## src/rtl/jk_pkg.sv

```systemverilog
// Shared definitions for the JK register bank: operating-mode encoding
// and the single-bit JK next-state codes used by jk_bit_cell.
package jk_pkg;

  // Operating mode presented on the bank's 2-bit mode port.
  typedef enum logic [1:0] {
    JK_MODE_BITWISE    = 2'b00,
    JK_MODE_COUNT_UP   = 2'b01,
    JK_MODE_COUNT_DOWN = 2'b10,
    JK_MODE_HOLD       = 2'b11
  } jk_mode_e;

  // JK input pair {J,K} codes and the action each one selects.
  localparam logic [1:0] JK_HOLD   = 2'b00;
  localparam logic [1:0] JK_RESET  = 2'b01;
  localparam logic [1:0] JK_SET    = 2'b10;
  localparam logic [1:0] JK_TOGGLE = 2'b11;

  // Reference next-state function for one JK bit.
  function automatic logic jk_next(input logic j, input logic k, input logic q);
    logic r;
    case ({j, k})
      JK_HOLD:   r = q;
      JK_RESET:  r = 1'b0;
      JK_SET:    r = 1'b1;
      default:   r = ~q;
    endcase
    return r;
  endfunction

endpackage

```

## src/rtl/jk_bit_cell.sv

```systemverilog
// Single-bit JK next-state cell: (J, K, current) -> next.
// Purely combinational; the bank owns the storage flop.
module jk_bit_cell
  import jk_pkg::*;
(
  input  logic j,
  input  logic k,
  input  logic q,
  output logic q_next
);

  // Decode the JK pair into hold / reset / set / toggle.
  always_comb begin
    q_next = q;
    case ({j, k})
      JK_HOLD:   q_next = q;
      JK_RESET:  q_next = 1'b0;
      JK_SET:    q_next = 1'b1;
      JK_TOGGLE: q_next = ~q;
      default:   q_next = q;
    endcase
  end

endmodule

```

## src/rtl/jk_register_bank.sv

```systemverilog
// WIDTH-bit bank of JK flip-flops with synchronous clear/preset, clock
// enable, and up/down counter modes that drive each bit through its JK
// cell as a toggle (J=K=toggle enable from the carry/borrow chain).
// Optional feature: define JK_BANK_CHANGE_FLAG_EN to build the sticky
// change_flag register; otherwise change_flag is tied low and
// change_clear is ignored (ports kept for interface stability).
module jk_register_bank
  import jk_pkg::*;
#(
  parameter int               WIDTH        = 8,
  parameter logic [WIDTH-1:0] RESET_VALUE  = {WIDTH{1'b0}},
  parameter logic [WIDTH-1:0] PRESET_VALUE = {WIDTH{1'b1}}
) (
  input  logic             clock_pos,
  input  logic             reset_pos,
  input  logic             enable,
  input  logic [1:0]       mode,
  input  logic [WIDTH-1:0] signal_J,
  input  logic [WIDTH-1:0] signal_K,
  input  logic             preset_sync,
  input  logic             clear_sync,
  input  logic             change_clear,
  output logic [WIDTH-1:0] signal_out,
  output logic [WIDTH-1:0] signal_out_neg,
  output logic             terminal_count,
  output logic             change_flag
);

  jk_mode_e         mode_e;
  logic [WIDTH-1:0] state_q;
  logic [WIDTH-1:0] state_d;
  logic [WIDTH:0]   carry;      // carry[i]: bits [i-1:0] all ones
  logic [WIDTH:0]   borrow;     // borrow[i]: bits [i-1:0] all zeros
  logic [WIDTH-1:0] cell_j;
  logic [WIDTH-1:0] cell_k;
  logic [WIDTH-1:0] mode_next;
  logic             all_ones;
  logic             all_zeros;

  assign mode_e = jk_mode_e'(mode);

  // Ripple chains: bit 0 always toggles when counting.
  assign carry[0]  = 1'b1;
  assign borrow[0] = 1'b1;

  generate
    for (genvar gi = 0; gi < WIDTH; gi++) begin : g_chain
      assign carry[gi+1]  = carry[gi]  &  state_q[gi];
      assign borrow[gi+1] = borrow[gi] & ~state_q[gi];
    end
  endgenerate

  assign all_ones  = carry[WIDTH];
  assign all_zeros = borrow[WIDTH];

  // Select what each JK cell sees: external J/K in bitwise mode, the
  // carry/borrow chain as a toggle enable when counting, idle otherwise.
  always_comb begin
    cell_j = '0;
    cell_k = '0;
    case (mode_e)
      JK_MODE_BITWISE: begin
        cell_j = signal_J;
        cell_k = signal_K;
      end
      JK_MODE_COUNT_UP: begin
        cell_j = carry[WIDTH-1:0];
        cell_k = carry[WIDTH-1:0];
      end
      JK_MODE_COUNT_DOWN: begin
        cell_j = borrow[WIDTH-1:0];
        cell_k = borrow[WIDTH-1:0];
      end
      JK_MODE_HOLD: begin
        cell_j = '0;
        cell_k = '0;
      end
      default: begin
        cell_j = '0;
        cell_k = '0;
      end
    endcase
  end

  generate
    for (genvar gi = 0; gi < WIDTH; gi++) begin : g_cell
      jk_bit_cell u_cell (
        .j      (cell_j[gi]),
        .k      (cell_k[gi]),
        .q      (state_q[gi]),
        .q_next (mode_next[gi])
      );
    end
  endgenerate

  // Priority: clear beats preset, both beat the enable, enable gates mode.
  always_comb begin
    state_d = state_q;
    if (clear_sync) begin
      state_d = '0;
    end else if (preset_sync) begin
      state_d = PRESET_VALUE;
    end else if (!enable) begin
      state_d = state_q;
    end else begin
      state_d = mode_next;
    end
  end

  // State register; reset loads RESET_VALUE without waiting for a clock.
  always_ff @(posedge clock_pos or posedge reset_pos) begin
    if (reset_pos) begin
      state_q <= RESET_VALUE;
    end else begin
      state_q <= state_d;
    end
  end

  assign signal_out     = state_q;
  assign signal_out_neg = ~state_q;

  // Raised in the cycle before the counter wraps in its current direction.
  assign terminal_count = enable &
                          (((mode_e == JK_MODE_COUNT_UP)   & all_ones) |
                           ((mode_e == JK_MODE_COUNT_DOWN) & all_zeros));

`ifdef JK_BANK_CHANGE_FLAG_EN
  logic change_flag_q;
  logic change_flag_d;

  // A state change at this edge wins over a coincident clear request.
  always_comb begin
    change_flag_d = change_flag_q;
    if (state_d != state_q) begin
      change_flag_d = 1'b1;
    end else if (change_clear) begin
      change_flag_d = 1'b0;
    end
  end

  // Sticky change indicator, cleared by reset.
  always_ff @(posedge clock_pos or posedge reset_pos) begin
    if (reset_pos) begin
      change_flag_q <= 1'b0;
    end else begin
      change_flag_q <= change_flag_d;
    end
  end

  assign change_flag = change_flag_q;
`else
  logic unused_change_clear;
  assign unused_change_clear = change_clear;
  assign change_flag         = 1'b0;
`endif

endmodule

```

## config.mk

```make
export PLATFORM = ihp-sg13g2
export DESIGN_NAME = jk_register_bank
export DESIGN_NICKNAME = d
export VERILOG_FILES = /design/src/rtl/jk_pkg.sv /design/src/rtl/jk_bit_cell.sv /design/src/rtl/jk_register_bank.sv
export SDC_FILE = /design/constraint.sdc
export NUM_CORES = 1
export LEC_CHECK = 0
export ABC_AREA = 1
export BUFFER_PORTS_ARGS = -buffer_cell sg13g2_buf_2
export CAP_MARGIN = 20
export CORE_AREA = 35 35 98 101
export CTS_CLUSTER_DIAMETER = 150
export CTS_CLUSTER_SIZE = 6
export DETAILED_ROUTE_END_ITERATION = 10
export DIE_AREA = 0 0 133 136
export PLACE_DENSITY = 0.7
export SYNTH_ARGS = -nofsm -noshare
export SYNTH_HDL_FRONTEND = slang
export SYNTH_SLANG_ARGS = --single-unit
export TNS_END_PERCENT = 5
```

## constraint.sdc

```tcl
create_clock -name clock_pos -period 2.8 [get_ports clock_pos]
set_input_delay 0.56 -clock clock_pos [delete_from_list [all_inputs] [get_ports clock_pos]]
set_output_delay 0.56 -clock clock_pos [all_outputs]
set_load 0.005 [all_outputs]
```

==> results of run 1 <==
critical path, delay by kind of cell:
family | cells | cell delay [ps]
AND/OR/NAND/NOR | 4 | 470
buffers and inverters | 4 | 290
AO/OA/AOI/OAI | 2 | 130
synthesized netlist by cell type:
library cell	count
a21o_1	1
a21oi_1	13
a221oi_1	1
buf_1	9
buf_2	1
dfrbpq_1	8
inv_1	23
inv_2	1
inv_8	1
nand2_1	29
nand2_2	1
nand2b_1	3
nand3_1	15
nand3b_1	2
nand4_1	1
nor2_1	12
nor2_2	5
nor2b_1	2
nor3_1	2
nor3_2	3
o21ai_1	18
tielo	1
worst paths after layout:
check | from | endpoint | cells past startpoint
worst max-delay path | mode[1] | terminal_count | 10
worst min-delay path | signal_out[6]$_DFFE_PP0P_ | signal_out[6]$_DFFE_PP0P_ | 2
worst min register to register | signal_out[6]$_DFFE_PP0P_ | signal_out[6]$_DFFE_PP0P_ | 2
min in group asynchronous | reset_pos | signal_out[3]$_DFFE_PP0P_ | 2
max in group asynchronous | reset_pos | signal_out[7]$_DFFE_PP0P_ | 2
worst max register to register | signal_out[1]$_DFFE_PP0P_ | signal_out[7]$_DFFE_PP0P_ | 10
cell type report:
type,count,area [um2]
Clock buffer,3,27.2
Fill cell,254,1910
Inverter,25,151
Multi-Input combinational cell,108,956
Sequential cell,8,392
Tie cell,1,7.26
Timing Repair Buffer,40,361
kinds of logic after synthesis:
group | after synthesis | share of synthesized area [%]
buf+inv | 35 | 14.2
simple gates | 75 | 41.0
flops | 8 | 24.8
compound gates | 33 | 19.5
other cells | 1 | 0.459
per-layer routing:
metal / vias to the layer above / share of wire, % / routed length, um / track usage [%]
Metal5: - / 0.12 / 6 / 0
Metal2: 449 / 55 / 2650 / 9.41
Metal1: 555 / - / - / -
Metal3: 46 / 41 / 1970 / 5.24
Metal4: 2 / 4.5 / 220 / 0
metrics by stage:
stage	setup WS, ps	instances
after floorplan	1100	152
after global placement	795	182
after detailed placement	792	182
after CTS	785	185
after global routing	672	185
final	792	185
power breakdown:
part           internal (mW)  total, mW  switching [mW]
clock network         0.0212     0.0477          0.0264
registers              0.171      0.182          0.0103
logic                 0.0441      0.102          0.0581
==> summary.md, run 1 <==
The flow ran to the end, and the final reports show no timing, DRC or antenna violations. The count of hold-fix buffers inserted at cts is 0. The count of buffers added on input and output ports is 39.

The via count of the first global-routing pass is 996, and the final routed wire length divided by cell count is 26.2 um. Measured on the finished design, the core utilization comes to 49.8%. The placed wire-length estimate after detailed placement was 4160 um; the post-layout net count was 211. The tools report the library cell used as clock root buffer as buf_2. The tools report the final number of hold-violating endpoints as 0. STA classifies the critical path startpoint as a primary input. In the routed design, unresolved DRC markers number 0. The kind of end point of the critical path was an output port. Leaving out fill and tap cells, the most frequent cell in the layout is buf_2. The later pin in the worst-skew pair is clocked with a latency of 150 ps. The slowest cell on the critical path is nand3_1. Cells with a size suffix above 1 make up 28.6% of the layout. The number of warnings printed during yosys synthesis is 1. The region available for standard cell placement spans 0.00380 mm2. The number of CTS-inserted buffers is 3, and the clock net sink count is 8. Clock-pin slew was measured on the worst setup and hold paths at 50 ps. At the worst endpoint, the arrival time is 1450 ps. Synthesis produced 152 cells. The count of antenna-violating nets left after detailed routing is 0. The number of core rows was 16; the number of levels the H-tree was split into was 1. The max-fanout violation count is 0. Setup repair after global routing left no endpoint under its margin.

The tools report the cell leakage power as 124 nW. For the worst setup path, the data required time is 2240 ps. The post-synthesis to final-layout area growth was 19.9%. The cell accounting for the most synthesized area is dfrbpq_1. In this run, the number of DRC markers left after iteration 0 of detailed routing was 54. Max-slew violation total from the final report: 0. The tap cell instance count was 0.

By area the synthesized netlist is led by dfrbpq_1 25%, nand2_1 13%, o21ai_1 10%, nand3_1 8.6%, inv_1 7.9%. Summing all placed instances gives a cell area of 0.00187 mm2. Count of antenna diodes in the layout: 0.

Sequential elements use 24.8% of the synthesized area. Adding up every negative setup slack in the final design gives 0 ps. Across the routed clock network, the largest skew measured is 2.28 ps. The reported max-cap violation count was 0; the overall die width was 133 um.

Dividing the detail-routed via count by the number of cells gives 5.69. The logs give 176 for the net count after synthesis and 498 MHz for the maximum clock frequency. The count of distinct cell types in the synthesized netlist is 22.

The first global-routing pass estimated 6930 um of wire. The routed design has 4850 um of wire. Entering global routing, the biggest net connects 9 pins. The fraction of the cycle the final worst path needs was 71.7%; the final setup violation count was 0. The actual transition at the worst max-transition pin works out to 235 ps.

The vertical extent of the die came out at 136 um. The initial antenna violation count was 0; the relative slew slack was 90.6%. Walking the worst path, the cells encountered are buf_2 > inv_8 > nor2_2 > nand3_1 > nor3_2 > nand3_1 > inv_1 > o21ai_1 > a21oi_1 > buf_2. For this run, the slowest stage of the critical path takes 140 ps. The power density relative to cell area is 175 mW/mm2. The synthesized design devotes to its leading area cell type 24.8% of total area. The largest fanout on the critical path was 5; the reg-to-reg setup timing slack was 1620 ps. The tools report the overall die area as 0.0181 mm2. With fillers left out, the area of the finished cells amounts to 0.00189 mm2.

In the layout the commonest cells are 42 x buf_2, 29 x nand2_1, 23 x inv_1. The worst path needs 2010 ps of the cycle, external delays included. The congestion estimate from routability-driven global placement came to 0.503.

The worst min-delay path category was flop to flop. Before antenna repair, the detailed router went through 4 iterations. IR analysis of the VDD net gives a maximum drop of 928 uV.

The tools report the residual overflow from global routing as 0. The synthesized design contains 8 register bits. The tools report the total track usage as 3.54%.

The count of boundary I/O pins is 42. The setup path with the least slack is of type primary input to output port. The number of buffers on the longest clock path came out at 2. Each instance of the synthesized netlist takes up on average 10.4 um2. The register with the most flip-flops in the layout has 8 of them. Hold timing on the final database bottoms out at a slack of 327 ps. Post-CTS repair changed the size of 0 cells.

For the total number of vias, the log shows 1052. The buffer count from post-CTS setup fixing was 0; the total power draw was 332 uW. The tools report the post-synthesis cell area as 0.00158 mm2. TritonCTS built the clock tree. For the initial core utilization, the log shows 41.6%.
(Power assumes the default switching activity.)
==> inputs of run 2 (changes only) <==
- clock period: 2.8 -> 1.95 ns (I/O delays scaled with it)
==> summary.md, run 2 (same netlist as run 1, synthesis figures left out) <==
The flow ran to the end, and the final reports show no timing, DRC or antenna violations. The run gives 8 as the clock net sink count. The worst setup path is of the primary input to output port kind.

Worst reg-to-reg path cell count: 10. The endpoint identified for the worst register-to-register timing path is signal_out[7]$_DFFE_PP0P_. 0 antenna diodes ended up in the layout.

During tapcell insertion the tool placed 0 well taps. The routability congestion estimate came out at 0.503. The minimum clock period is 1670 ps.

TritonCTS built the clock tree. The run gives 1 as the number of levels the H-tree was split into. Counting along the longest clock path gives a buffer depth of 2. The library cells used most frequently in the layout, excluding fill and tap cells, are 42 x buf_2, 29 x nand2_1, 23 x inv_1. In this run the remaining antenna-violating nets after routing total 0. The tools report the via count of the first global-routing pass as 997.

The count of hold-fix buffers inserted at cts was 0; the actual transition at the worst max-transition pin was 248 ps. The tools report the number of fillers in the final layout as 271. Routed via count divided by cell count: 5.59. The fraction of the cycle the final worst path needs is 85.4%. The reg-to-reg startpoint is signal_out[1]$_DFFE_PP0P_.

The number of buffers and inverters on the critical path was 4; the flip-flop count of the largest register after layout was 8. The count of buffers inserted at the top-level ports works out to 39. Once layout is done, the placed cells without fillers occupy 0.00190 mm2. The share of cells above drive strength 1 is 28.5%. The first detailed-routing pass took 4 iterations. Post-CTS repair changed the size of 0 cells.

The tools report the reg-to-reg setup timing slack as 750 ps. The worst setup path is launched from a primary input. For this design the ratio of total power to cell area is 251 mW/mm2. The die covers 0.0181 mm2. Buffers inserted during clock tree synthesis total 3. The number of cells traversed by the worst hold path was 2. The post-placement setup slack is 285 ps, and the total track usage is 3.55%.

For the worst hold-check slack, the log shows 334 ps. The buffer count from post-CTS setup fixing was 0. The tools report the final setup violation count as 0. Kind of end point of the critical path: an output port. For the starting DRC count in detailed routing, the log shows 64. The post-CTS clock slew at the launch and capture registers of the worst setup and hold paths is 60 ps. The worst hold path startpoint is signal_out[6]$_DFFE_PP0P_.

Setup repair after global routing left no endpoint under its margin. Timing would allow up to 600 MHz. Setup slack closes at 285 ps. On the critical path, the stage with the largest delay is an instance of nand3_1. The worst-case IR drop observed on VDD is 2280 uV.

In this run the worst setup path begins at mode[1]. Dividing the detail-routed wire length by the instance count gives 26.0 um. Cell leakage power: 121 nW. For the worst setup path, the data arrival time is 1280 ps.

The data required time of the worst path came out at 1560 ps. The routed design has 4830 um of wire. The worst min-delay path category was flop to flop.

The floorplan has 16 rows. In the final timing run, aggregate negative setup slack is 0 ps. Max-fanout violation count: 0. Once the floorplan was initialized, standard cells occupied 41.6% of the core. The max-slew violation total from the final report came out at 0. The detailed router placed 1040 vias in this run. Walking the worst path, the cells encountered are buf_2 > inv_8 > nor2_2 > nand3_1 > nor3_2 > nand3_1 > inv_1 > o21ai_1 > a21oi_1 > buf_2. The clock arrives with 3.52 ps of skew.

The core region is 0.00380 mm2. For the maximum number of pins on one net before global-route repair, the log shows 9. In this design, the stage delay of the slowest critical-path cell is 150 ps. The vertical extent of the die is 136 um.

After detailed placement, the total cell area comes to 0.00187 mm2. The cell family contributing the most delay on the critical path is simple AND/OR/NAND/NOR gates. The post-layout net count came out at 212. Relative slew slack: 90.1%. The endpoint of the worst hold-timing path is signal_out[6]$_DFFE_PP0P_. Summed over all nets, the half-perimeter wirelength after detailed placement is 4170 um. The root buffer cell chosen for the clock tree is buf_2. Clock latency on the worst-skew pair, taken at its later pin, is 160 ps.

The final number of hold-violating endpoints was 0; the global-route wire length before repair was 7020 um. Leaving out fill and tap cells, the most frequent cell in the layout is buf_2. Of all nets on the critical path, the largest fanout is 5. The final routed DRC violation total is 0, and the initial antenna violation count is 0.

The residual overflow from global routing was 0; the overall die width was 133 um. The area growth from synthesis to layout is 20.3%. Max-cap violations in this run came to 0. For the count of boundary I/O pins, the log shows 42.
[run 2: report_power, final]
group,switching [mW],total [mW],internal (mW)
Combinational,0.0819,0.145,0.0635
Clock,0.0394,0.0701,0.0305
Sequential,0.0149,0.261,0.246
[run 2: final cells by class]
class,instances,area [um2],share of cell area [%]
multi-input combinational,108,956,50.3
inverter,25,151,7.92
tie,1,7.26,0.382
clock buffer,3,27.2,1.43
timing repair buffer,41,368,19.4
sequential,8,392,20.6
[run 2: worst register-to-register path, stage delays in order (launching register included)]
cell and delay, ps:
dfrbpq_1 230, nand2_1 90, nor2_2 90, nand3_1 130, nor2_2 110, nand3_1 170, inv_2 50, nor3_2 50
nor3_2 70, nand2_1 60, nand2_1 30
[run 2: how the worst max path moves through the flow]
stage	endpoint	depth (start not counted)
2_1_floorplan	terminal_count	8
3_3_place_gp	terminal_count	10
3_5_place_dp	terminal_count	10
4_1_cts	terminal_count	10
5_1_grt	terminal_count	10
6_report	terminal_count	10
[run 2: layer usage]
layer / vias up / routed length [um] / GRT usage (%)
Metal1: 562 / - / -
Metal4: 0 / 154 / 0
Metal5: - / 0 / 0
Metal2: 446 / 2700 / 9.46
Metal3: 32 / 1980 / 5.24
[run 2: through the flow]
step | utilization, % | cells | total power [mW]
6_report | 50.0 | 186 | 0.477
5_1_grt | 50.0 | 186 | 0.506
4_1_cts | 50.0 | 186 | 0.484
3_5_place_dp | 49.3 | 183 | 0.413
3_3_place_gp | 49.3 | 183 | 0.409
2_1_floorplan | - | 152 | 0.343
